Note: the PDK is modified. The flow below ran on ASAP7 with modified .lib files, in which the cells' delays, pin capacitances and power were randomly rescaled. The results are therefore not those of the original ASAP7. The other PDK files (.lef, .gds, wire RC) are unchanged.

`src/rtl/mul_result_fifo_if.sv`:
```
// mul_result_fifo_if: bundles the handshake signals of the result FIFO.
//   Multiplier side : prod_in, done_in (in to the FIFO); ack_out (out).
//   Consumer side   : out_data, out_valid, count, full (out); out_ready (in).
//   slave modport   : the FIFO itself.
//   master modport  : the environment (multiplier chain plus consumer).
interface mul_result_fifo_if #(
   parameter int unsigned DATA_W = 64,
   parameter int unsigned DEPTH  = 4
);
   localparam int unsigned CW = $clog2(DEPTH) + 1;

   logic [DATA_W-1:0] prod_in;
   logic              done_in;
   logic              ack_out;
   logic [DATA_W-1:0] out_data;
   logic              out_valid;
   logic              out_ready;
   logic [CW-1:0]     count;
   logic              full;

   modport slave (
      input  prod_in, done_in, out_ready,
      output ack_out, out_data, out_valid, count, full
   );

   modport master (
      output prod_in, done_in, out_ready,
      input  ack_out, out_data, out_valid, count, full
   );
endinterface

```
`src/rtl/mul_result_fifo.sv`:
```
// mul_result_fifo: downstream result buffer of the three-operand multiplier.
//   Captures prod_in once per done_in pulse, answers with a one-cycle ack_out,
//   and withholds ack_out while the FIFO is full (backpressure).
//   Entries are presented show-ahead on out_data/out_valid; out_ready pops.
// Ports:
//   clk   - system clock, rising edge
//   reset - asynchronous, active-high reset
//   bus   - mul_result_fifo_if.slave (prod_in, done_in, ack_out, out_data,
//           out_valid, out_ready, count, full)
module mul_result_fifo #(
   parameter int unsigned DATA_W = 64,
   parameter int unsigned DEPTH  = 4   // power of two, >= 2
) (
   input logic             clk,
   input logic             reset,
   mul_result_fifo_if.slave bus
);
   localparam int unsigned AW = $clog2(DEPTH);
   localparam int unsigned CW = AW + 1;

   typedef enum logic [1:0] {IDLE, ACK, WAIT_LOW} state_t;

   state_t            state;
   logic              ack_q;

   logic [DATA_W-1:0] mem [DEPTH];
   logic [AW-1:0]     wr_ptr;
   logic [AW-1:0]     rd_ptr;
   logic [CW-1:0]     count_q;
   logic              full_q;
   logic              out_valid_q;
   logic [DATA_W-1:0] out_data_q;

   logic              push;
   logic              pop;
   logic [AW-1:0]     rd_next;
   logic [CW-1:0]     count_next;

   // Capture only from IDLE and only against the registered full flag, so a
   // pop in the same cycle never opens room for a capture.
   always_comb begin
      push       = (state == IDLE) && bus.done_in && !full_q;
      pop        = out_valid_q && bus.out_ready;
      rd_next    = pop ? rd_ptr + AW'(1) : rd_ptr;
      count_next = count_q;
      if (push && !pop)
         count_next = count_q + CW'(1);
      else if (pop && !push)
         count_next = count_q - CW'(1);
   end

   // Capture FSM with registered acknowledge.
   always_ff @(posedge clk or posedge reset) begin
      if (reset) begin
         state <= IDLE;
         ack_q <= 1'b0;
      end else begin
         unique case (state)
            IDLE: begin
               if (push) begin
                  state <= ACK;
                  ack_q <= 1'b1;
               end
            end
            ACK: begin
               state <= WAIT_LOW;
               ack_q <= 1'b0;
            end
            WAIT_LOW: begin
               ack_q <= 1'b0;
               if (!bus.done_in)
                  state <= IDLE;
            end
            default: begin
               state <= IDLE;
               ack_q <= 1'b0;
            end
         endcase
      end
   end

   // Storage array carries no reset; validity is tracked by count_q.
   always_ff @(posedge clk) begin
      if (push)
         mem[wr_ptr] <= bus.prod_in;
   end

   // Pointers, occupancy and the show-ahead output register.
   // When the new head is the entry being written this edge (FIFO empty after
   // any pop), it is taken straight from prod_in since mem is not yet updated.
   always_ff @(posedge clk or posedge reset) begin
      if (reset) begin
         wr_ptr      <= '0;
         rd_ptr      <= '0;
         count_q     <= '0;
         full_q      <= 1'b0;
         out_valid_q <= 1'b0;
         out_data_q  <= '0;
      end else begin
         if (push)
            wr_ptr <= wr_ptr + AW'(1);
         rd_ptr      <= rd_next;
         count_q     <= count_next;
         full_q      <= (count_next == CW'(DEPTH));
         out_valid_q <= (count_next != '0);
         if (count_next != '0)
            out_data_q <= (push && (wr_ptr == rd_next)) ? bus.prod_in : mem[rd_next];
      end
   end

   assign bus.ack_out   = ack_q;
   assign bus.out_data  = out_data_q;
   assign bus.out_valid = out_valid_q;
   assign bus.count     = count_q;
   assign bus.full      = full_q;
endmodule

```
`src/flat_wrapper.sv`:
```
// flat-port wrapper written by rule: the top's interface ports become plain ports
module mul_result_fifo_flat 
#(
   parameter int unsigned DATA_W = 64,
   parameter int unsigned DEPTH  = 4                        
)
  (clk, reset, bus_prod_in, bus_done_in, bus_out_ready, bus_ack_out, bus_out_data, bus_out_valid, bus_count, bus_full);
  mul_result_fifo_if #(.DATA_W(DATA_W), .DEPTH(DEPTH)) bus_i ();
  input logic clk;
  input logic reset;
  input wire logic [$bits(bus_i.prod_in)-1:0] bus_prod_in;
  input wire logic [$bits(bus_i.done_in)-1:0] bus_done_in;
  input wire logic [$bits(bus_i.out_ready)-1:0] bus_out_ready;
  output wire logic [$bits(bus_i.ack_out)-1:0] bus_ack_out;
  output wire logic [$bits(bus_i.out_data)-1:0] bus_out_data;
  output wire logic [$bits(bus_i.out_valid)-1:0] bus_out_valid;
  output wire logic [$bits(bus_i.count)-1:0] bus_count;
  output wire logic [$bits(bus_i.full)-1:0] bus_full;
  assign bus_i.prod_in = bus_prod_in;
  assign bus_i.done_in = bus_done_in;
  assign bus_i.out_ready = bus_out_ready;
  assign bus_ack_out = bus_i.ack_out;
  assign bus_out_data = bus_i.out_data;
  assign bus_out_valid = bus_i.out_valid;
  assign bus_count = bus_i.count;
  assign bus_full = bus_i.full;
  mul_result_fifo #(.DATA_W(DATA_W), .DEPTH(DEPTH)) u_core (.clk(clk), .reset(reset), .bus(bus_i));
endmodule
```
`config.mk`:
```
export PLATFORM = asap7
export DESIGN_NAME = mul_result_fifo_flat
export DESIGN_NICKNAME = d
export VERILOG_FILES = /design/src/rtl/mul_result_fifo_if.sv /design/src/rtl/mul_result_fifo.sv /design/src/flat_wrapper.sv
export SDC_FILE = /design/constraint.sdc
export NUM_CORES = 1
export LEC_CHECK = 0
export BC_NLDM_LIB_FILES = /design/modified/asap7sc7p5t_AO_RVT_FF_nldm_211120.lib /design/modified/asap7sc7p5t_INVBUF_RVT_FF_nldm_220122.lib /design/modified/asap7sc7p5t_OA_RVT_FF_nldm_211120.lib /design/modified/asap7sc7p5t_SIMPLE_RVT_FF_nldm_211120.lib /design/modified/asap7sc7p5t_SEQ_RVT_FF_nldm_220123.lib
export BUFFER_PORTS_ARGS = -buffer_cell BUFx2_ASAP7_75t_R
export CAP_MARGIN = 10
export CELL_PAD_IN_SITES_DETAIL_PLACEMENT = 0
export CELL_PAD_IN_SITES_GLOBAL_PLACEMENT = 1
export CORE_MARGIN = 1
export CORE_UTILIZATION = 48
export CORNER = BC
export DETAILED_ROUTE_END_ITERATION = 12
export HOLD_SLACK_MARGIN = 2.0
export PLACE_DENSITY_LB_ADDON = 0.1
export SLEW_MARGIN = 30
export SYNTH_ARGS = -nofsm -noshare
export SYNTH_HDL_FRONTEND = slang
export SYNTH_SLANG_ARGS = --single-unit
```
`constraint.sdc`:
```
# times in ps, capacitances in fF
create_clock -name clk -period 530 [get_ports clk]
set_input_delay 106 -clock clk [delete_from_list [all_inputs] [get_ports clk]]
set_output_delay 106 -clock clk [all_outputs]
set_load 2 [all_outputs]
```
`asap7_excerpts/config.mk`:
```
# Some lines of asap7/config.mk
# The design's config.mk overrides what is set with ?=.
export DONT_USE_CELLS          = *x1p*_ASAP7* *xp*_ASAP7*
export DONT_USE_CELLS          += SDF* ICG*
export IO_PLACER_H             ?= M4
export IO_PLACER_V             ?= M5
export PLACE_DENSITY ?= 0.60
export MIN_ROUTING_LAYER       ?= M2
export MIN_CLK_ROUTING_LAYER   ?= M4
export MAX_ROUTING_LAYER       ?= M7
```
`asap7_excerpts/tech.lef`:
```
# Some lines of asap7/lef/asap7_tech_1x_201209.lef
LAYER M2
  TYPE ROUTING ;
  DIRECTION HORIZONTAL ;
  WIDTH 0.018 ;
  PITCH 0.045 0.036 ;
END M2
LAYER M3
  TYPE ROUTING ;
  DIRECTION VERTICAL ;
  PITCH 0.036 ;
  WIDTH 0.018 ;
END M3
LAYER M4
  TYPE ROUTING ;
  DIRECTION HORIZONTAL ;
  PITCH 0.048 ;
  WIDTH 0.024 ;
END M4
LAYER M5
  TYPE ROUTING ;
  DIRECTION VERTICAL ;
  PITCH 0.048 ;
  WIDTH 0.024 ;
END M5
LAYER M6
  TYPE ROUTING ;
  DIRECTION HORIZONTAL ;
  PITCH 0.064 ;
  WIDTH 0.032 ;
END M6
LAYER M7
  TYPE ROUTING ;
  DIRECTION VERTICAL ;
  PITCH 0.064 ;
  WIDTH 0.032 ;
  TYPE ROUTING ;
  DIRECTION VERTICAL ;
END M7
# Some lines of asap7/lef/asap7sc7p5t_28_R_1x_220121a.lef
SITE asap7sc7p5t
  CLASS CORE ;
  SIZE 0.054 BY 0.270 ;
END asap7sc7p5t
```
`asap7_excerpts/setRC.tcl`:
```
# Some lines of asap7/setRC.tcl
# kohm/um and fF/um, for estimates until the routed wires are extracted.
set_layer_rc -layer M2 -resistance 4.62311E-02 -capacitance 1.84542E-01
set_layer_rc -layer M3 -resistance 3.63251E-02 -capacitance 1.53955E-01
set_layer_rc -layer M4 -resistance 2.03083E-02 -capacitance 1.89434E-01
set_layer_rc -layer M5 -resistance 1.93005E-02 -capacitance 1.71593E-01
set_layer_rc -layer M6 -resistance 1.18619E-02 -capacitance 1.76146E-01
set_layer_rc -layer M7 -resistance 1.25311E-02 -capacitance 1.47030E-01
set_wire_rc -signal -resistance 3.23151E-02 -capacitance 1.73323E-01
set_wire_rc -clock -resistance 5.13971E-02 -capacitance 1.44549E-01
```
`asap7_excerpts/modified/cells.lib`:
```
/* Modified .lib (not the original ASAP7 values) */
/* Excerpt of the modified library that the flow read. It holds, for a selection of cell families,
   the type with the most instances after synthesis of run 1. Some cells of the worst setup path
   after synthesis of run 1 are included. Delay tables are given for some arcs of that path, cut to
   the rows and columns near its slews and loads. Of an arc's conditions, only those that set its
   delay on the path are kept. Further tables are examples, with their first few index points only.
   Units and nominal conditions, the same in each file, are given once. Everything else is left out.
   */
/* /design/modified/asap7sc7p5t_AO_RVT_FF_nldm_211120.lib (modified) */
library (asap7sc7p5t_AO_RVT_FF_nldm_211120) {
  delay_model : table_lookup;
  capacitive_load_unit (1,ff);
  leakage_power_unit : "1pW";
  time_unit : "1ps";
  voltage_unit : "1V";
  input_threshold_pct_fall : 50;
  input_threshold_pct_rise : 50;
  nom_voltage : 0.77;
  output_threshold_pct_fall : 50;
  output_threshold_pct_rise : 50;
  slew_lower_threshold_pct_fall : 10;
  slew_lower_threshold_pct_rise : 10;
  slew_upper_threshold_pct_fall : 90;
  slew_upper_threshold_pct_rise : 90;
  lu_table_template (delay_template_7x7_x1) {
    variable_1 : input_net_transition;
    variable_2 : total_output_net_capacitance;
  }
  power_lut_template (power_template_7x7_x1) {
    variable_1 : input_transition_time;
    variable_2 : total_output_net_capacitance;
  }
  cell (AO21x1_ASAP7_75t_R) {
    area : 0.08748;
    leakage_power () {
      value : 150.908;
    }
    pin (Y) {
      direction : output;
      function : "(A1 * A2) + (B)";
      internal_power () {
        related_pin : "B";
        when : "(!A1 * !A2)";
        rise_power (power_template_7x7_x1) {
          index_1 ("5, 10, 20");
          index_2 ("0.72, 1.44");
          values ( \
            "0.0934222, 0.0978173", \
            "0.0889365, 0.092553", \
            "0.08631, 0.0895883" \
          );
        }
      }
    }
    pin (A1) {
      direction : input;
      capacitance : 0.688209;
    }
    pin (A2) {
      direction : input;
      capacitance : 0.703932;
    }
    pin (B) {
      direction : input;
      capacitance : 0.704254;
    }
  }
  cell (AO22x1_ASAP7_75t_R) {
    area : 0.13122;
    pin (Y) {
      direction : output;
      function : "(A1 * A2) + (B1 * B2)";
      timing () {
        related_pin : "B2";
        timing_sense : positive_unate;
        timing_type : combinational;
        when : "(!A1 * A2 * B1)";
        cell_rise (delay_template_7x7_x1) {
          index_1 ("5, 10");
          index_2 ("0.72, 1.44");
          values ( \
            "14.6672, 17.1066", \
            "16.0994, 18.5414" \
          );
        }
      }
    }
    pin (A1) {
      direction : input;
      capacitance : 0.460784;
    }
    pin (A2) {
      direction : input;
      capacitance : 0.500713;
    }
    pin (B1) {
      direction : input;
      capacitance : 0.487829;
    }
    pin (B2) {
      direction : input;
      capacitance : 0.517403;
    }
  }
}
/* /design/modified/asap7sc7p5t_INVBUF_RVT_FF_nldm_220122.lib (modified) */
library (asap7sc7p5t_INVBUF_RVT_FF_nldm_211120) {
  lu_table_template (delay_template_7x7_x1) {
    variable_1 : input_net_transition;
    variable_2 : total_output_net_capacitance;
  }
  cell (BUFx12f_ASAP7_75t_R) {
    area : 0.26244;
    pin (Y) {
      direction : output;
      function : "A";
      timing () {
        related_pin : "A";
        timing_sense : positive_unate;
        timing_type : combinational;
        cell_rise (delay_template_7x7_x1) {
          index_1 ("5, 10, 20, 40");
          index_2 ("5.76, 11.52, 23.04");
          values ( \
            "20.1258, 23.3054, 28.8029", \
            "22.7261, 25.8986, 31.3913", \
            "26.9809, 30.1901, 35.706", \
            "32.812, 36.0745, 41.6835" \
          );
        }
      }
    }
    pin (A) {
      direction : input;
      capacitance : 2.65379;
    }
  }
  cell (BUFx2_ASAP7_75t_R) {
    area : 0.0729;
    leakage_power () {
      value : 164.39;
    }
    pin (Y) {
      direction : output;
      function : "A";
    }
    pin (A) {
      direction : input;
      capacitance : 0.588583;
    }
  }
  cell (INVx1_ASAP7_75t_R) {
    area : 0.04374;
    leakage_power () {
      value : 54.7952;
    }
    pin (Y) {
      direction : output;
      function : "!A";
    }
    pin (A) {
      direction : input;
      capacitance : 0.868319;
    }
  }
  cell (INVx4_ASAP7_75t_R) {
    area : 0.08748;
    pin (Y) {
      direction : output;
      function : "!A";
      timing () {
        related_pin : "A";
        timing_sense : negative_unate;
        timing_type : combinational;
        cell_rise (delay_template_7x7_x1) {
          index_1 ("10, 20, 40");
          index_2 ("2.88, 5.76, 11.52");
          values ( \
            "7.77511, 10.5677, 15.3506", \
            "10.2079, 13.8582, 19.49", \
            "13.5276, 18.35, 25.932" \
          );
        }
      }
    }
    pin (A) {
      direction : input;
      capacitance : 3.29349;
    }
  }
}
/* /design/modified/asap7sc7p5t_OA_RVT_FF_nldm_211120.lib (modified) */
library (asap7sc7p5t_OA_RVT_FF_nldm_211120) {
  lu_table_template (delay_template_7x7_x1) {
    variable_1 : input_net_transition;
    variable_2 : total_output_net_capacitance;
  }
  cell (OA21x2_ASAP7_75t_R) {
    area : 0.10206;
    leakage_power () {
      value : 303.086;
    }
    pin (Y) {
      direction : output;
      function : "(A1 * B) + (A2 * B)";
      timing () {
        related_pin : "B";
        timing_sense : positive_unate;
        timing_type : combinational;
        when : "(A1 * !A2)";
        cell_rise (delay_template_7x7_x1) {
          index_1 ("10, 20");
          index_2 ("1.44, 2.88");
          values ( \
            "23.9942, 27.5632", \
            "26.5042, 30.0682" \
          );
        }
      }
    }
    pin (A1) {
      direction : input;
      capacitance : 0.754396;
    }
    pin (A2) {
      direction : input;
      capacitance : 0.791158;
    }
    pin (B) {
      direction : input;
      capacitance : 0.776312;
    }
  }
}
/* /design/modified/asap7sc7p5t_SIMPLE_RVT_FF_nldm_211120.lib (modified) */
library (asap7sc7p5t_SIMPLE_RVT_FF_nldm_250407) {
  lu_table_template (delay_template_7x7) {
    variable_1 : input_net_transition;
    variable_2 : total_output_net_capacitance;
  }
  power_lut_template (power_template_7x7) {
    variable_1 : input_transition_time;
    variable_2 : total_output_net_capacitance;
  }
  cell (AND2x4_ASAP7_75t_R) {
    area : 0.1458;
    pin (Y) {
      direction : output;
      function : "(A * B)";
      timing () {
        related_pin : "B";
        timing_sense : positive_unate;
        timing_type : combinational;
        cell_fall (delay_template_7x7) {
          index_1 ("5, 10");
          index_2 ("2.88, 5.76, 11.52");
          values ( \
            "19.8464, 23.1333, 28.7542", \
            "22.2875, 25.5689, 31.1991" \
          );
        }
      }
    }
    pin (A) {
      direction : input;
      capacitance : 1.10572;
    }
    pin (B) {
      direction : input;
      capacitance : 1.06555;
    }
  }
  cell (AND3x1_ASAP7_75t_R) {
    area : 0.08748;
    cell_leakage_power : 111.554;
    leakage_power () {
      value : 111.554;
    }
    pin (Y) {
      direction : output;
      function : "(A * B * C)";
    }
    pin (A) {
      direction : input;
      capacitance : 0.640256;
    }
    pin (B) {
      direction : input;
      capacitance : 0.600198;
    }
    pin (C) {
      direction : input;
      capacitance : 0.632509;
    }
  }
  cell (NAND2x1_ASAP7_75t_R) {
    area : 0.08748;
    cell_leakage_power : 108.804;
    leakage_power () {
      value : 108.804;
    }
    pin (Y) {
      direction : output;
      function : "(!A) + (!B)";
    }
    pin (A) {
      direction : input;
      capacitance : 1.02503;
    }
    pin (B) {
      direction : input;
      capacitance : 1.02652;
    }
  }
  cell (NAND3x2_ASAP7_75t_R) {
    area : 0.2916;
    pin (Y) {
      direction : output;
      function : "(!A) + (!B) + (!C)";
      timing () {
        related_pin : "C";
        timing_sense : negative_unate;
        timing_type : combinational;
        cell_rise (delay_template_7x7) {
          index_1 ("10, 20");
          index_2 ("5.76, 11.52, 23.04");
          values ( \
            "23.5461, 33.4386, 52.8735", \
            "27.8414, 37.7522, 57.2163" \
          );
        }
      }
    }
    pin (A) {
      direction : input;
      capacitance : 2.74654;
    }
    pin (B) {
      direction : input;
      capacitance : 2.67989;
    }
    pin (C) {
      direction : input;
      capacitance : 2.48644;
    }
  }
  cell (NOR2x1_ASAP7_75t_R) {
    area : 0.08748;
    cell_leakage_power : 76.149;
    leakage_power () {
      value : 76.149;
    }
    pin (Y) {
      direction : output;
      function : "(!A * !B)";
      timing () {
        related_pin : "A";
        timing_sense : negative_unate;
        timing_type : combinational;
        cell_rise (delay_template_7x7) {
          index_1 ("5, 10");
          index_2 ("0.72, 1.44");
          values ( \
            "9.54156, 12.1981", \
            "11.2554, 13.9967" \
          );
        }
      }
      internal_power () {
        related_pin : "B";
        rise_power (power_template_7x7) {
          index_1 ("5, 10, 20");
          index_2 ("0.72, 1.44, 2.88");
          values ( \
            "0.576949, 0.590283, 0.601006", \
            "0.562125, 0.573182, 0.587754", \
            "0.559505, 0.565116, 0.574409" \
          );
        }
      }
    }
    pin (A) {
      direction : input;
      capacitance : 1.25286;
    }
    pin (B) {
      direction : input;
      capacitance : 1.26982;
    }
  }
  cell (OR3x1_ASAP7_75t_R) {
    area : 0.08748;
    cell_leakage_power : 128.14;
    leakage_power () {
      value : 128.14;
    }
    pin (Y) {
      direction : output;
      function : "(A) + (B) + (C)";
      timing () {
        related_pin : "B";
        timing_sense : positive_unate;
        timing_type : combinational;
        cell_fall (delay_template_7x7) {
          index_1 ("5, 10, 20");
          index_2 ("0.72, 1.44, 2.88");
          values ( \
            "19.9856, 22.6527, 27.0813", \
            "21.0858, 23.7459, 28.1691", \
            "23.3738, 26.0317, 30.4644" \
          );
        }
      }
    }
    pin (A) {
      direction : input;
      capacitance : 0.653695;
    }
    pin (B) {
      direction : input;
      capacitance : 0.613187;
    }
    pin (C) {
      direction : input;
      capacitance : 0.646268;
    }
  }
  cell (TIEHIx1_ASAP7_75t_R) {
    area : 0.04374;
    cell_leakage_power : 1.65186;
    leakage_power () {
      value : 1.65186;
    }
    pin (H) {
      direction : output;
      function : "1";
    }
  }
  cell (XNOR2x2_ASAP7_75t_R) {
    area : 0.16038;
    cell_leakage_power : 186.782;
    leakage_power () {
      value : 186.782;
    }
    pin (Y) {
      direction : output;
      function : "(A * B) + (!A * !B)";
      timing () {
        related_pin : "A";
        timing_sense : non_unate;
        timing_type : combinational;
        cell_rise (delay_template_7x7) {
          index_1 ("5, 10, 20");
          index_2 ("1.44, 2.88");
          values ( \
            "20.7353, 23.0027", \
            "21.8907, 24.1635", \
            "23.9129, 26.1828" \
          );
        }
      }
    }
    pin (A) {
      direction : input;
      capacitance : 1.12553;
    }
    pin (B) {
      direction : input;
      capacitance : 1.05491;
    }
  }
}
/* /design/modified/asap7sc7p5t_SEQ_RVT_FF_nldm_220123.lib (modified) */
library (asap7sc7p5t_SEQ_RVT_FF_nldm_220123) {
  lu_table_template (delay_template_7x7) {
    variable_1 : input_net_transition;
    variable_2 : total_output_net_capacitance;
  }
  power_lut_template (passive_power_template_7x1) {
    variable_1 : input_transition_time;
  }
  cell (DFFHQNx1_ASAP7_75t_R) {
    area : 0.2916;
    leakage_power () {
      value : 194.4;
    }
    pin (QN) {
      direction : output;
      function : "IQN";
      timing () {
        related_pin : "CLK";
        timing_sense : non_unate;
        timing_type : rising_edge;
        cell_rise (delay_template_7x7) {
          index_1 ("5, 10, 20");
          index_2 ("0.72, 1.44, 2.88");
          values ( \
            "51.645, 56.7419, 65.0753", \
            "54.0515, 59.0875, 67.4305", \
            "57.9743, 63.0743, 71.4062" \
          );
        }
      }
    }
    pin (CLK) {
      direction : input;
      capacitance : 0.475029;
      internal_power () {
        when : "(!D * !QN)";
        fall_power (passive_power_template_7x1) {
          index_1 ("5, 10, 20");
          values ( \
            "0.496358, 0.492351, 0.488785" \
          );
        }
      }
    }
    pin (D) {
      direction : input;
      capacitance : 0.565429;
    }
    ff (IQN,IQNN) {
      clocked_on : "CLK";
      next_state : "!D";
    }
  }
}
```
The following results are with the modified .lib, not the original.
* After elaboration in Yosys (flattened, before gate mapping)
Memory sizes are Yosys's and may differ from the RTL's. A register that Yosys moved wholly into a read port is not among the register bits.
Index checks and enable logic that the tools add are counted.
** Cells by class
- Mux-type cells :: 10
- Reduce and logical (&&, ||, !) cells :: 11
- Equality and inequality tests :: 5
- $add $sub $neg :: 4
** Operator list (number)
- $mux 2 :: 3
- $mux 3 :: 2
- $pmux 2 s3 :: 1
- $logic_and 1x1->1 :: 5
- $add 2x1->2 const B :: 2
- $mux 1 :: 4
- $add 3x1->3 const B :: 1
- $eq 3x3->1 const B :: 1
- $logic_not 1->1 :: 3
- $reduce_bool 3->1 :: 1
- $sub 3x1->3 const B :: 1
- $eq 2x1->1 const B :: 1
- $eq 2x2->1 const B :: 1
- $logic_not 2->1 :: 1
- $ne 2x1->1 const B :: 1
- $ne 2x2->1 const B :: 1
- $reduce_and 2->1 :: 1
** Word-level totals
- Memories :: 1
- Output and inout bits :: 70
- Register bits :: 12
- RAM bits :: 256
- Logic and storage cells :: 38
** Memory list
- u_core.mem :: depth 4, bits a word 64, rd ports 1, clocked after memory_dff 1, write ports 1, RTL line mul_result_fifo.sv:26 : logic [DATA_W-1:0] mem [DEPTH];

* Logic depth before layout (Yosys ltp)
Gate-level depths: netlist of run 1.
- Depth after elaboration :: 8
- Mapped depth :: 12
- Depth with buffers taken out :: 9

* Worst setup path after synthesis of run 1
Ideal clock, no wire load.
- Path type :: in2reg
- From :: input bus_done_in
- To :: register u_core.out_data_q[0] (netlist: u_core.bus.out_data[0]) (read register of u_core.mem)
- Data required time :: 507.3 ps
- Path buffers :: 3
- Setup time :: 22.7 ps
- Stages on the path :: 12
- Data arrival time :: 403.9 ps
- Path slack :: 103.4 ps
- Cells stage by stage :: AND2x4 NAND3x2 INVx6 OR3x2 AND5x1 OR3x1 BUFx6f INVx4 BUFx12f BUFx6f OA21x2 AO22x1
** On the way
- Cells in the longest elaborated chain, start to end :: 7
** RTL lines
- from (decl) :: RTL line flat_wrapper.sv:12 : input wire logic [$bits(bus_i.done_in)-1:0] bus_done_in;
- $logic_and 1x1->1 (*) (2 in series) :: RTL line mul_result_fifo.sv:42 : push = (state == IDLE) && bus.done_in && !full_q;
- $logic_not 1->1 :: RTL line mul_result_fifo.sv:48 : else if (pop && !push)
- $logic_and 1x1->1 :: RTL line mul_result_fifo.sv:48
- $mux 3 :: RTL line mul_result_fifo.sv:48
- $mux 3 (*) :: RTL line mul_result_fifo.sv:46 : if (push && !pop)
- $reduce_bool 3->1 (*) :: RTL line mul_result_fifo.sv:106 : if (count_next != '0)
- to (decl) :: RTL line mul_result_fifo.sv:32 : logic [DATA_W-1:0] out_data_q;
Every way passes the cells marked *; elsewhere a longest branch is shown, timed or not.
A chain may end at the register's enable or synchronous reset.

* Worst setup path after layout of run 1
- From :: register u_core.state[0]
- To :: register u_core.out_data_q[41] (netlist: u_core.bus.out_data[41]) (read register of u_core.mem)
** On the way
- Cells in the longest elaborated chain, start to end :: 8
** RTL lines
- from (decl) :: RTL line mul_result_fifo.sv:23 : state_t state;
- from (signal assigned) :: RTL line mul_result_fifo.sv:55 : state <= IDLE;
- from (signal assigned) :: RTL line mul_result_fifo.sv:61 : state <= ACK;
- from (signal assigned) :: RTL line mul_result_fifo.sv:66 : state <= WAIT_LOW;
- $logic_not 2->1 (*) :: RTL line mul_result_fifo.sv:42
- $logic_and 1x1->1 (*) (2 in series) :: RTL line mul_result_fifo.sv:42
- $logic_not 1->1 :: RTL line mul_result_fifo.sv:48
- $logic_and 1x1->1 :: RTL line mul_result_fifo.sv:48
- $mux 3 :: RTL line mul_result_fifo.sv:48
- $mux 3 (*) :: RTL line mul_result_fifo.sv:46
- $reduce_bool 3->1 (*) :: RTL line mul_result_fifo.sv:106
Marked as above.

* Cells and area after synthesis of run 1, for the excerpt's cell types
** Cells by type
- AO21x1 :: number 263, area 23.007 um^2
- NOR2x1 :: number 262, area 22.920 um^2
- DFFHQNx1 :: number 256, area 74.650 um^2
- INVx1 :: number 197, area 8.617 um^2
- AND3x1 :: number 192, area 16.796 um^2
- BUFx2 :: number 151, area 11.008 um^2
- OR3x1 :: number 137, area 11.985 um^2
- NAND2x1 :: number 124, area 10.848 um^2
- OA21x2 :: number 64, area 6.532 um^2
- AO22x1 :: number 59, area 7.742 um^2
- XNOR2x2 :: number 5, area 0.802 um^2
- BUFx12f :: number 2, area 0.525 um^2
- NAND3x2 :: number 1, area 0.292 um^2
- AND2x4 :: number 1, area 0.146 um^2
- INVx4 :: number 1, area 0.087 um^2
- TIEHIx1 :: number 1, area 0.044 um^2
- other types (17) :: number 179, area 42.574 um^2
- total :: number 1895, area 238.573 um^2

* Slew, load and delay along the worst setup path after synthesis of run 1
Ideal clock, no wire load.
** Launch
- Path type :: in2reg
- Arrival at the input port :: 106.0 ps
** Arc by arc
- AND2x4 :: timing arc B to Y, edge in and out fall to fall, input transition 0.0 ps, fanout 2, output load 3.42 fF, cell delay 18.0 ps, output arrival 124.0 ps
- NAND3x2 :: timing arc C to Y, edge in and out fall to rise, input transition 13.2 ps, fanout 8, output load 12.85 fF, cell delay 37.1 ps, output arrival 161.1 ps
- INVx6 :: timing arc A to Y, edge in and out rise to fall, input transition 65.9 ps, fanout 10, output load 7.80 fF, cell delay 17.1 ps, output arrival 178.2 ps
- OR3x2 :: timing arc C to Y, edge in and out fall to fall, input transition 23.0 ps, fanout 5, output load 4.29 fF, cell delay 34.0 ps, output arrival 212.2 ps
- AND5x1 :: timing arc D to Y, edge in and out fall to fall, input transition 19.2 ps, fanout 1, output load 0.61 fF, cell delay 31.1 ps, output arrival 243.3 ps
- OR3x1 :: timing arc B to Y, edge in and out fall to fall, input transition 9.9 ps, fanout 1, output load 1.36 fF, cell delay 23.4 ps, output arrival 266.7 ps
- BUFx6f :: timing arc A to Y, edge in and out fall to fall, input transition 12.2 ps, fanout 10, output load 8.93 fF, cell delay 29.4 ps, output arrival 296.1 ps
- INVx4 :: timing arc A to Y, edge in and out fall to rise, input transition 18.9 ps, fanout 3, output load 3.83 fF, cell delay 11.1 ps, output arrival 307.2 ps
- BUFx12f :: timing arc A to Y, edge in and out rise to rise, input transition 13.2 ps, fanout 10, output load 11.39 fF, cell delay 27.2 ps, output arrival 334.4 ps
- BUFx6f :: timing arc A to Y, edge in and out rise to rise, input transition 17.8 ps, fanout 10, output load 7.76 fF, cell delay 29.9 ps, output arrival 364.3 ps
- OA21x2 :: timing arc B to Y, edge in and out rise to rise, input transition 19.5 ps, fanout 1, output load 0.52 fF, cell delay 24.1 ps, output arrival 388.3 ps
- AO22x1 :: timing arc B2 to Y, edge in and out rise to rise, input transition 9.8 ps, fanout 1, output load 0.57 fF, cell delay 15.5 ps, output arrival 403.9 ps
** At the end point
- Data arrival time :: 403.9 ps
- Data required time :: 507.3 ps
- Path slack :: 103.4 ps

The following results are with the modified .lib, not the original.
==> summary.md, run 1 <==
| Metric | Value |
|---|---|
| Fraction of the mapped netlist area in adder cells | 0% |
| Remaining Overflow, GRT | 0 |
| Yosys warns | 1 |
| Drt total wl | between 5000 and 6000 um |
| Async SR Flop Fraction | 22.89% |
| DRT antenna net count | 0 |
| Worst path arrival time | between 500 and 600 ps |
| Final period utilization | 87.22% |
| Fin util | a little over half |
| Commonest cells after routing, fill and taps aside | NOR2x1, AO21x1, DFFHQNx1, INVx1, AND3x1 |
| Routed length per placed instance | 2.349 um |
| Max transition margin | 37.36% |
| CTS H-tree depth | 1 |
| M4 WL | 440 um |
| Worst Tran Pin Value | 200.5 ps |
| Post-Syn Instances | roughly 1900 |
| NumNets Final | 2120 |
| Simple logic cell fraction of the synthesized area | 27.09% |
| Static leakage | 260.5 nW |
| CTS sink cnt | 332 |
| CTS tree | built |
| Mapped Area | between 200 and 250 um^2 |
| DR WL M3 | ~2400 um |
| Main combinational cell family by area after synthesis | simple AND/OR/NAND/NOR gates |
| IO Count | 138 |
| DRC viols | 0 |
| Total core area | 492.6 um^2 |
| Power, Total | between 5 and 6 mW |
| Critical Path RT | 628 ps |
| # diodes | 0 |
| Min cycle time layout | 462.2 ps |
| Placed cell count | 2155 |
| Final setup fails | 0 |
| Highest Signal Layer | M7 |
| Post_cts resized | 0 |
| Worst skew pair latency | 126 ps |
| Highest clock rate | 2163 MHz |
| Placer Congestion | 0.5317 |
| Worst hold path class | in -> reg |
| Root Buffer | BUFx8 |
| Compound-Gate Fraction of Synth Area | between 20% and 30% |
| CP startpoint kind | flip-flop |
| DIE WIDTH | about 24 um |
| Starting Density | roughly half |
| Clk_skew | 11.86 ps |
| Wl on M2 | between 2000 and 2500 um |
| First-pass GRT wire length | between 7000 and 8000 um |
| Max IR drop VDD | 0.005924 V |
| Vias/cell | 7.625 |
| Row count | 82 |
| Setup_tns | 0 ps |
| Post-Layout Cell Count | 2228 |
| Slew Limit Fails | 0 |
| XOR/XNOR share of the synthesized area | 0.4033% |
| Share of cells above drive strength 1 | 20.06% |
| Netlist cell types | 33 |
| Post-synthesis sequential area ratio | between 40% and 50% |
| Gr usage total | approximately a tenth |
| CP Capture Type | flip-flop |
| Synth Flop Type | DFFHQNx1 |
| Critical-path maximum fanout | 63 |
| Worst-path clk slew | approximately 26 ps |
| CTS Buffer Depth | 3 |
| CTS Buf Count | 18 |
| DR pass1 iterations | 6 |
| Pin count of the biggest net entering global routing | 120 |
| I/O Buffers | 137 |
| Vias in the first global route | 15100 |
| FF+latch count, synth | 332 |
| Max Cap Violations | 0 |
| DP HPWL | 3112 um |
| Total die area | roughly 600 um^2 |
| Chip height | 24.29 um |
| RSZ-0062 raised after global routing | no |
| Area delta synth->final | 10.46% |
| Syn Area/Cell | between 0.1 and 0.15 um^2 |
| Pwr per Cell Area | 20370 nW/um^2 |
| Drt initial violations | 319 |
| Vias | 16990 |
| Fin. Hold Viols | 0 |
| Critical path class | reg -> reg |
| Status | completed |
## report_power, final
| group | switching [mW] | internal, mW |
|---|---|---|
| sequential | 0.394 | 1.26 |
| clock | 0.324 | 0.428 |
| combinational | 1.49 | 1.47 |
| total | 2.21 | 3.16 |
## worst paths after layout
kind	depth (start not counted)	slack (ps)	startpoint	endpoint
min	2	6	bus_prod_in[13]	u_core.mem[3][13]
max in group asynchronous	4	431	reset	u_core.bus.out_data[40]
max reg2reg	9	68	u_core.state[0]	u_core.bus.out_data[41]
min in group asynchronous	3	14	reset	u_core.bus.count[1]
min reg2reg	1	63	u_core.bus.out_data[29]	u_core.bus.out_data[29]
max	9	68	u_core.state[0]	u_core.bus.out_data[41]
## routing by layer
| metal | GRT usage (%) | up-vias |
|---|---|---|
| M7 | 0.1044 | - |
| M6 | 0 | 2 |
| M5 | 1.952 | 2 |
| M4 | 2.252 | 111 |
| M3 | 20.52 | 849 |
| M2 | 26.08 | 9395 |
| M1 | - | 6629 |
## cell families after synthesis
group,Yosys count
other cells,1
simple gates,734
flops,332
xor+xnor,6
compound gates,461
buf+inv,361
## timing repair
item                      4_1_cts  5_1_grt
hold endpoints to repair       93       18
setup buffers                   0        0
hold buffers                   26        9
## metrics by stage
step	instance area [um^2]	worst slack, ps	hold WS, ps
3_3_place_gp	250.0	42.70	62.23
6_report	263.5	67.75	6.086
4_1_cts	261.0	75.31	2.012
3_5_place_dp	251.5	39.79	63.08
5_1_grt	263.5	59.17	2.064
2_1_floorplan	241.9	103.4	60.44
## area by class of cell
cell class,instances,area (um^2)
clock buffer,27,7.232
tap,164,4.782
inverter,199,8.879
clock inverter,5,0.3353
fill,2622,229.0
timing repair buffer,224,21.23
tie,76,3.324
sequential,332,103.5
multi-input combinational,1201,114.3
## flip-flops by register name (all words and copies together), names as in the netlist
register,cells
u_core.state,2
u_core.mem,256
u_core.rd_ptr,2
u_core.bus.count,3
u_core.bus.full,1
u_core.bus.ack_out,1
u_core.bus.out_data,64
u_core.wr_ptr,2
u_core.bus.out_valid,1
## Yosys cell counts (2+ instances only)
library cell | instances | share of area [%]
BUFx2 | 151 | 4.6
AND3x1 | 192 | 7.0
BUFx6f | 4 | 0.24
AO22x1 | 59 | 3.2
DFFHQNx1 | 256 | 31
XNOR2x2 | 5 | 0.34
NAND2x1 | 124 | 4.5
OR3x1 | 137 | 5.0
NOR2x1 | 262 | 9.6
BUFx12f | 2 | 0.22
AO33x2 | 59 | 3.6
AND4x1 | 2 | 0.086
OA21x2 | 64 | 2.7
DFFASRHQNx1 | 76 | 12
AO21x1 | 263 | 9.6
BUFx3 | 5 | 0.18
OAI21x1 | 4 | 0.20
OA33x2 | 5 | 0.31
OAI22x1 | 5 | 0.31
AND2x2 | 11 | 0.40
INVx1 | 197 | 3.6
## critical path, cell delays in order (launching register included)
cell and delay, ps:
DFFASRHQNx1 82, AND2x4 38, NAND3x2 38, INVx6 21
OAI21x1 19, AND5x1 49, OR3x1 26, INVx4 60
BUFx3 68, OAI22x1 18
Note: power is estimated with default switching activity, not from simulation.
==> run 2, diff against run 1 <==
--- a/config.mk
+++ b/config.mk
@@ -5,13 +5,14 @@
 export SDC_FILE = /design/constraint.sdc
 export NUM_CORES = 1
 export LEC_CHECK = 0
+export ABC_AREA = 1
 export BC_NLDM_LIB_FILES = /design/modified/asap7sc7p5t_AO_RVT_FF_nldm_211120.lib /design/modified/asap7sc7p5t_INVBUF_RVT_FF_nldm_220122.lib /design/modified/asap7sc7p5t_OA_RVT_FF_nldm_211120.lib /design/modified/asap7sc7p5t_SIMPLE_RVT_FF_nldm_211120.lib /design/modified/asap7sc7p5t_SEQ_RVT_FF_nldm_220123.lib
 export BUFFER_PORTS_ARGS = -buffer_cell BUFx2_ASAP7_75t_R
 export CAP_MARGIN = 10
 export CELL_PAD_IN_SITES_DETAIL_PLACEMENT = 0
 export CELL_PAD_IN_SITES_GLOBAL_PLACEMENT = 1
 export CORE_MARGIN = 1
-export CORE_UTILIZATION = 48
+export CORE_UTILIZATION = 49
 export CORNER = BC
 export DETAILED_ROUTE_END_ITERATION = 12
 export HOLD_SLACK_MARGIN = 2.0
The following results are with the modified .lib, not the original.
==> summary.md, run 2 <==
| Metric | Value |
|---|---|
| Synth top cells by count | AO21x1, NOR2x1, DFFHQNx1 |
| Pin count of the biggest net entering global routing | 79 |
| Worst-path cell chain | INVx1, BUFx2 |
| Setup_tns | 0 ps |
| Placed cell count | 2041 |
| FF+latch count, synth | 332 |
| Sw Share | 47.43% |
| Share of cells above drive strength 1 | 14.03% |
| NumNets Final | about 2000 |
| Total die area | 588.0 um^2 |
| Starting Density | 49.36% |
| CP Capture Type | primary output |
| Worst R2R Setup Slack | around 140 ps |
| Slew Limit Fails | 0 |
| Routed length per placed instance | between 2 and 3 um |
| Critical Path RT | 424 ps |
| CTS sink cnt | 332 |
| Clk_skew | approximately 9.8 ps |
| Max reg flops | 256 |
| Crit path capture | bus_count[0] |
| Top-count cell post-synth | AO21x1 |
| Static leakage | 224.0 nW |
| DRC viols | 0 |
| Commonest cells after routing, fill and taps aside | AO21x1, NOR2x1, DFFHQNx1, NAND2x1, AOI21x1 |
| Area delta synth->final | 9.173% |
| Worst hold path class | in -> reg |
| Min cycle time layout | 403.4 ps |
| Critical path startpoint | u_core.bus.count[0] |
| Syn Area/Cell | about 0.14 um^2 |
| Final period utilization | approximately 76% |
| Vias in the first global route | between 10000 and 15000 |
| Gr usage total | around 11% |
| Worst skew pair latency | 122 ps |
| Max transition margin | 32.48% |
| Power Internal | around 3.1 mW |
| CTS Buffer Depth | 3 |
| Reg2reg start | u_core.bus.out_valid |
| Critical path class | reg -> out |
| Worst stage delay on the critical path | 100 ps |
| Post-placement cell area | 253.8 um^2 |
| Root Buffer | BUFx8 |
| Max Cap Violations | 0 |
| Power, Total | 5.820 mW |
| Leading area contributor after synthesis | DFFHQNx1 |
| Post-synth top area share | 30.78% |
| RSZ-0062 raised after global routing | no |
| Drt total wl | ~5300 um |
| DR pass1 iterations | 4 |
| Synth area leaders | DFFHQNx1, DFFASRHQNx1, AOI21x1, AO21x1, NOR2x1 |
| DIE WIDTH | 24.25 um |
| Async SR Flop Fraction | 22.89% |
| Max IR drop VDD | 0.007816 V |
| First-pass GRT wire length | 8099 um |
| Final Instance Area | 264.8 um^2 |
| Drt initial violations | 219 |
| Critical-path maximum fanout | 6 |
| Yosys warns | 1 |
| Synth Flop Type | DFFHQNx1 |
| Worst path arrival time | 297 ps |
| IO Count | 138 |
| Post-Layout Cell Count | ~2100 |
| Worst Tran Pin Value | about 220 ps |
| CTS Buf Count | 19 |
| Netlist cell types | 28 |
| Worst Hold Margin | between 5 and 6 ps |
| Setup bufs post-CTS | 0 |
| CTS tree | built |
| I/O Buffers | 137 |
| Largest Register | u_core.mem |
| Post-synthesis sequential area ratio | 42.66% |
| Post-Syn Instances | 1768 |
| DP HPWL | 3177 um |
| Hold depth | 2 |
| Vias/cell | 7.592 |
| Placer Congestion | 0.5451 |
| Worst r2r path cells | 10 |
| Net load switching power | 2.760 mW |
| Crit-path slowest cell | DFFASRHQNx1 |
| Remaining Overflow, GRT | 0 |
| Worst-path clk slew | approximately 26 ps |
| Chip height | 24.25 um |
| Gate power share | approximately 56% |
| Mapped Area | 242.5 um^2 |
| Final setup fails | 0 |
| Worst r2r dst | u_core.bus.out_data[55] |
| Fin. Hold Viols | 0 |
| Most common cell after layout, fill and taps aside | AO21x1 |
| DRT antenna net count | 0 |
| Vias | 15910 |
| CTS H-tree depth | 1 |
| # diodes | 0 |
| CP startpoint kind | flip-flop |
| Status | completed |
| Sequential Power Share | 30.2% |
| Pwr per Cell Area | approximately 22000 nW/um^2 |
| Highest clock rate | 2479 MHz |
| Total core area | 491.4 um^2 |
| Row count | 82 |
| Clk pwr share | between 10% and 20% |
run 2: cell count changes after synthesis, moves of 9 or more:
| cell | previous run | this run |
|---|---|---|
| OR3x1 | 137 | 0 |
| NAND2x1 | 124 | 203 |
| AND2x2 | 11 | 2 |
| AND3x1 | 192 | 4 |
| AO33x2 | 59 | 0 |
| AOI22x1 | 0 | 64 |
| OA21x2 | 64 | 0 |
| INVx1 | 197 | 141 |
| AOI21x1 | 1 | 197 |
| BUFx2 | 151 | 79 |
| AOI211x1 | 1 | 68 |
| BUFx3 | 5 | 50 |
run 2: routing by layer:
layer	wire [um]	global-route usage (%)	vias to the layer above
M7	0	0	-
M5	108	1.716	0
M6	0	0	0
M1	-	-	6100
M4	388	1.684	110
M3	2548	21.77	722
M2	2264	27.26	8974
run 2: what timing repair did:
item                                    4_1_cts  5_1_grt
resized for setup                             0        0
endpoints found under the setup margin        0        0
hold buffers                                  9        5
endpoints found under the hold margin        21       17
run 2: worst min-delay path by stage:
stage	startpoint	endpoint	slack [ps]
detailed placement	u_core.bus.out_data[36]	u_core.bus.out_data[36]	58
CTS	bus_prod_in[36]	u_core.mem[3][36]	2
finish	bus_prod_in[38]	u_core.mem[0][38]	5
global route	bus_prod_in[62]	u_core.mem[3][62]	2
global placement	u_core.bus.out_data[36]	u_core.bus.out_data[36]	58
floorplan	u_core.bus.out_data[0]	u_core.bus.out_data[0]	56
run 2: cell families after synthesis:
group / count (synthesis) / synth area share (%)
flip-flops: 332 / 42.66
other: 1 / 0.01803
AND/OR/NAND/NOR: 474 / 17.27
XOR/XNOR: 9 / 0.5951
buffers and inverters: 296 / 8.272
AO/OA/AOI/OAI: 656 / 31.19
run 2: layout make-up:
type	count	area, um^2
clock buffer	29	7.611
clock inverter	4	0.2624
fill	2560	226.6
inverter	145	6.459
multi-input combinational	1139	119.7
sequential	332	103.5
tap	164	4.782
tie	76	3.324
timing repair buffer	206	19.20
run 2: critical path, delay by kind of cell (launching register included):
family | cells | cell delay [ps]
DFF | 1 | 100
buffers and inverters | 2 | 77
run 2: stage by stage:
stage / setup WS, ps / utilization [%]
after floorplan: 189.1 / -
after global placement: 104.8 / 51.64
after detailed placement: 101.1 / 51.64
after CTS: 123.0 / 53.38
after global routing: 115.8 / 53.89
final: 126.6 / 53.89
run 2: power by group through the flow:
stage,registers (mW),logic (mW),clock network (mW)
global placement,1.78,3.23,0
detailed placement,1.78,3.25,0
finish,1.76,3.29,0.776
CTS,1.76,3.26,0.782
global route,1.79,3.46,0.806
floorplan,1.73,2.83,0
==> run 3, diff against run 2 <==
--- a/config.mk
+++ b/config.mk
@@ -12,7 +12,7 @@
 export CELL_PAD_IN_SITES_DETAIL_PLACEMENT = 0
 export CELL_PAD_IN_SITES_GLOBAL_PLACEMENT = 1
 export CORE_MARGIN = 1
-export CORE_UTILIZATION = 49
+export CORE_UTILIZATION = 44
 export CORNER = BC
 export DETAILED_ROUTE_END_ITERATION = 12
 export HOLD_SLACK_MARGIN = 2.0
==> constraint.sdc (replaced) <==
# times in ps, capacitances in fF
create_clock -name clk -period 370 [get_ports clk]
set_input_delay 74 -clock clk [delete_from_list [all_inputs] [get_ports clk]]
set_output_delay 74 -clock clk [all_outputs]
set_load 2 [all_outputs]
The following results are with the modified .lib, not the original.
==> summary.md, run 3 (synthesized netlist as in run 2, its figures left out) <==
| Metric | Value |
|---|---|
| Worst R2R Setup Slack | 15 ps |
| Remaining Overflow, GRT | 0 |
| Drt initial violations | approximately 230 |
| RSZ-0062 raised after global routing | no |
| Critical path's most frequent cell | AO21x1 |
| Max transition margin | 54.09% |
| CP startpoint kind | flip-flop |
| Buf/Inv on CP | 2 |
| Max Cap Violations | 0 |
| Net load switching power | roughly 4 mW |
| Highest clock rate | 2820 MHz |
| Chip height | 25.48 um |
| Total core area | 544.2 um^2 |
| Total die area | 649.1 um^2 |
| Final period utilization | roughly 96% |
| Commonest cells after routing, fill and taps aside | BUFx2, AO21x1, NOR2x1, DFFHQNx1, NAND2x1 |
| Pin count of the biggest net entering global routing | 41 |
| Crit-path slowest cell | DFFASRHQNx1 |
| Final setup fails | 0 |
| Clk pwr share | between 10% and 20% |
| DP HPWL | 3645 um |
| NumNets Final | 2193 |
| M2 Use GR | 26.59% |
| Worst path arrival time | 453 ps |
| M4 usage | 1.660% |
| Sequential Power Share | roughly 30% |
| CTS tree | built |
| Worst skew pair latency | 125 ps |
| Share of cells above drive strength 1 | ~22% |
| CTS H-tree depth | 1 |
| DRT antenna net count | 0 |
| Most common cell after layout, fill and taps aside | BUFx2 |
| Worst Tran Pin Value | 146.9 ps |
| First-pass GRT wire length | 8636 um |
| Slew Limit Fails | 0 |
| Static leakage | ~250 nW |
| Clk_skew | 11.50 ps |
| Row count | 86 |
| Worst hold start | bus_prod_in[35] |
| Gate power share | 57.0% |
| Root Buffer | BUFx8 |
| Min cycle time layout | ~350 ps |
| Sw Share | 47.41% |
| Starting Density | around 45% |
| Setup_tns | 0 ps |
| Worst-path clk slew | 25 ps |
| Worst Hold End | u_core.bus.out_data[35] |
| Fin. Hold Viols | 0 |
| Vias in the first global route | between 15000 and 20000 |
| Worst path depth | 8 |
| Status | completed |
| Fill cell count | roughly 2800 |
| Power Internal | 4.466 mW |
| Gr usage total | 10.41% |
| Vias/cell | between 7 and 8 |
| M3 GRT Util | 20.72% |
| CP Capture Type | flip-flop |
| Reg2reg start | u_core.state[1] |
| DIE WIDTH | 25.48 um |
| Critical Path RT | 468 ps |
| Area delta synth->final | 16.08% |
| Worst r2r dst | u_core.bus.out_data[33] |
| Largest Register | u_core.mem |
| Vias | between 15000 and 20000 |
| Drt total wl | about 5600 um |
| # diodes | 0 |
| CTS sink cnt | between 300 and 400 |
| Worst-path cell chain | NAND2x2, NOR2x2, INVx2, AO21x1, AO21x1, AOI211x1, BUFx6f, AOI22x1 |
| Max IR drop VDD | 0.009613 V |
| Worst hold path class | in -> reg |
| Largest delay share family, worst path | compound AO/OA/AOI/OAI gates |
| Fin util | about half |
| Critical path class | reg -> reg |
| Max reg flops | 256 |
| I/O Buffers | 137 |
| Critical-path maximum fanout | 18 |
| Hold depth | 6 |
| Routed length per placed instance | 2.445 um |
| Worst r2r path cells | 8 |
| IO Count | 138 |
| CTS Buffer Depth | 3 |
| Placer Congestion | between 0.5 and 0.6 |
| DRC viols | 0 |
| DR pass1 iterations | 4 |
| CTS Buf Count | 19 |
| Busiest layer in global routing | M2 |
| Worst stage delay on the critical path | 79 ps |
| Pwr per Cell Area | between 30000 and 40000 nW/um^2 |
run 3: changes by cell type in the layout (fill, tap and decap cells not counted), sizes merged:
cell,delta
BUF,+207
CKINVDC,+2
INV,-2
run 3: area by class of cell:
cell class                 count  area, um^2  share of cell area [%]
inverter                     145       6.459                   2.294
tap                          172       5.016                   1.781
multi-input combinational   1139       119.7                   42.51
clock inverter                 4      0.7582                  0.2693
timing repair buffer         412       35.12                   12.48
sequential                   332       103.5                   36.75
tie                           76       3.324                   1.181
clock buffer                  30       7.713                   2.740
run 3: metrics by stage:
stage,cells,power (mW),hold WS (ps),worst slack (ps),cell area [um^2]
2_1_floorplan,1843,6.532,56.40,50.22,245.8
3_3_place_gp,2091,7.318,58.51,11.04,259.5
3_5_place_dp,2091,7.342,58.28,8.138,259.5
4_1_cts,2310,8.524,2.223,15.93,281.5
5_1_grt,2310,8.835,2.432,0.9568,281.5
6_report,2310,8.494,5.870,15.39,281.5
run 3: worst max path at each step:
stage                                   end  slack [ps]                start
finish              u_core.bus.out_data[33]          15      u_core.state[1]
global route        u_core.bus.out_data[33]           1      u_core.state[1]
CTS                            bus_count[2]          16  u_core.bus.count[2]
detailed placement  u_core.bus.out_data[29]           8          bus_done_in
global placement    u_core.bus.out_data[39]          11          bus_done_in
floorplan            u_core.bus.out_data[0]          50      u_core.state[1]
run 3: per-layer routing:
metal	wire length (um)	vias up	share of wire (%)
M6	0	0	0
M3	2665	749	47
M7	0	-	0
M2	2471	9496	44
M1	-	6513	-
M4	389	104	6.9
M5	120	2	2.1
run 3: power by group through the flow:
stage,sequential [mW],combinational [mW],clock (mW)
detailed placement,2.55,4.79,0
floorplan,2.47,4.06,0
finish,2.51,4.85,1.14
CTS,2.51,4.86,1.15
global placement,2.56,4.76,0
global route,2.56,5.09,1.19
run 3: worst register-to-register path: cells and delay by family (launching register included):
family                 cells  stage delay (ps)
AOI/OAI and AO/OA          4              103
and+or+nand+nor            2               68
buffers and inverters      2               78
DFF                        1               79
run 3: what timing repair did:
| action | 4_1_cts | 5_1_grt |
|---|---|---|
| setup buffers | 3 | 0 |
| endpoints found under the hold margin | 348 | 0 |
| endpoints found under the setup margin | 2 | 0 |
| gates resized for setup | 0 | 0 |
| hold buffers | 182 | 0 |
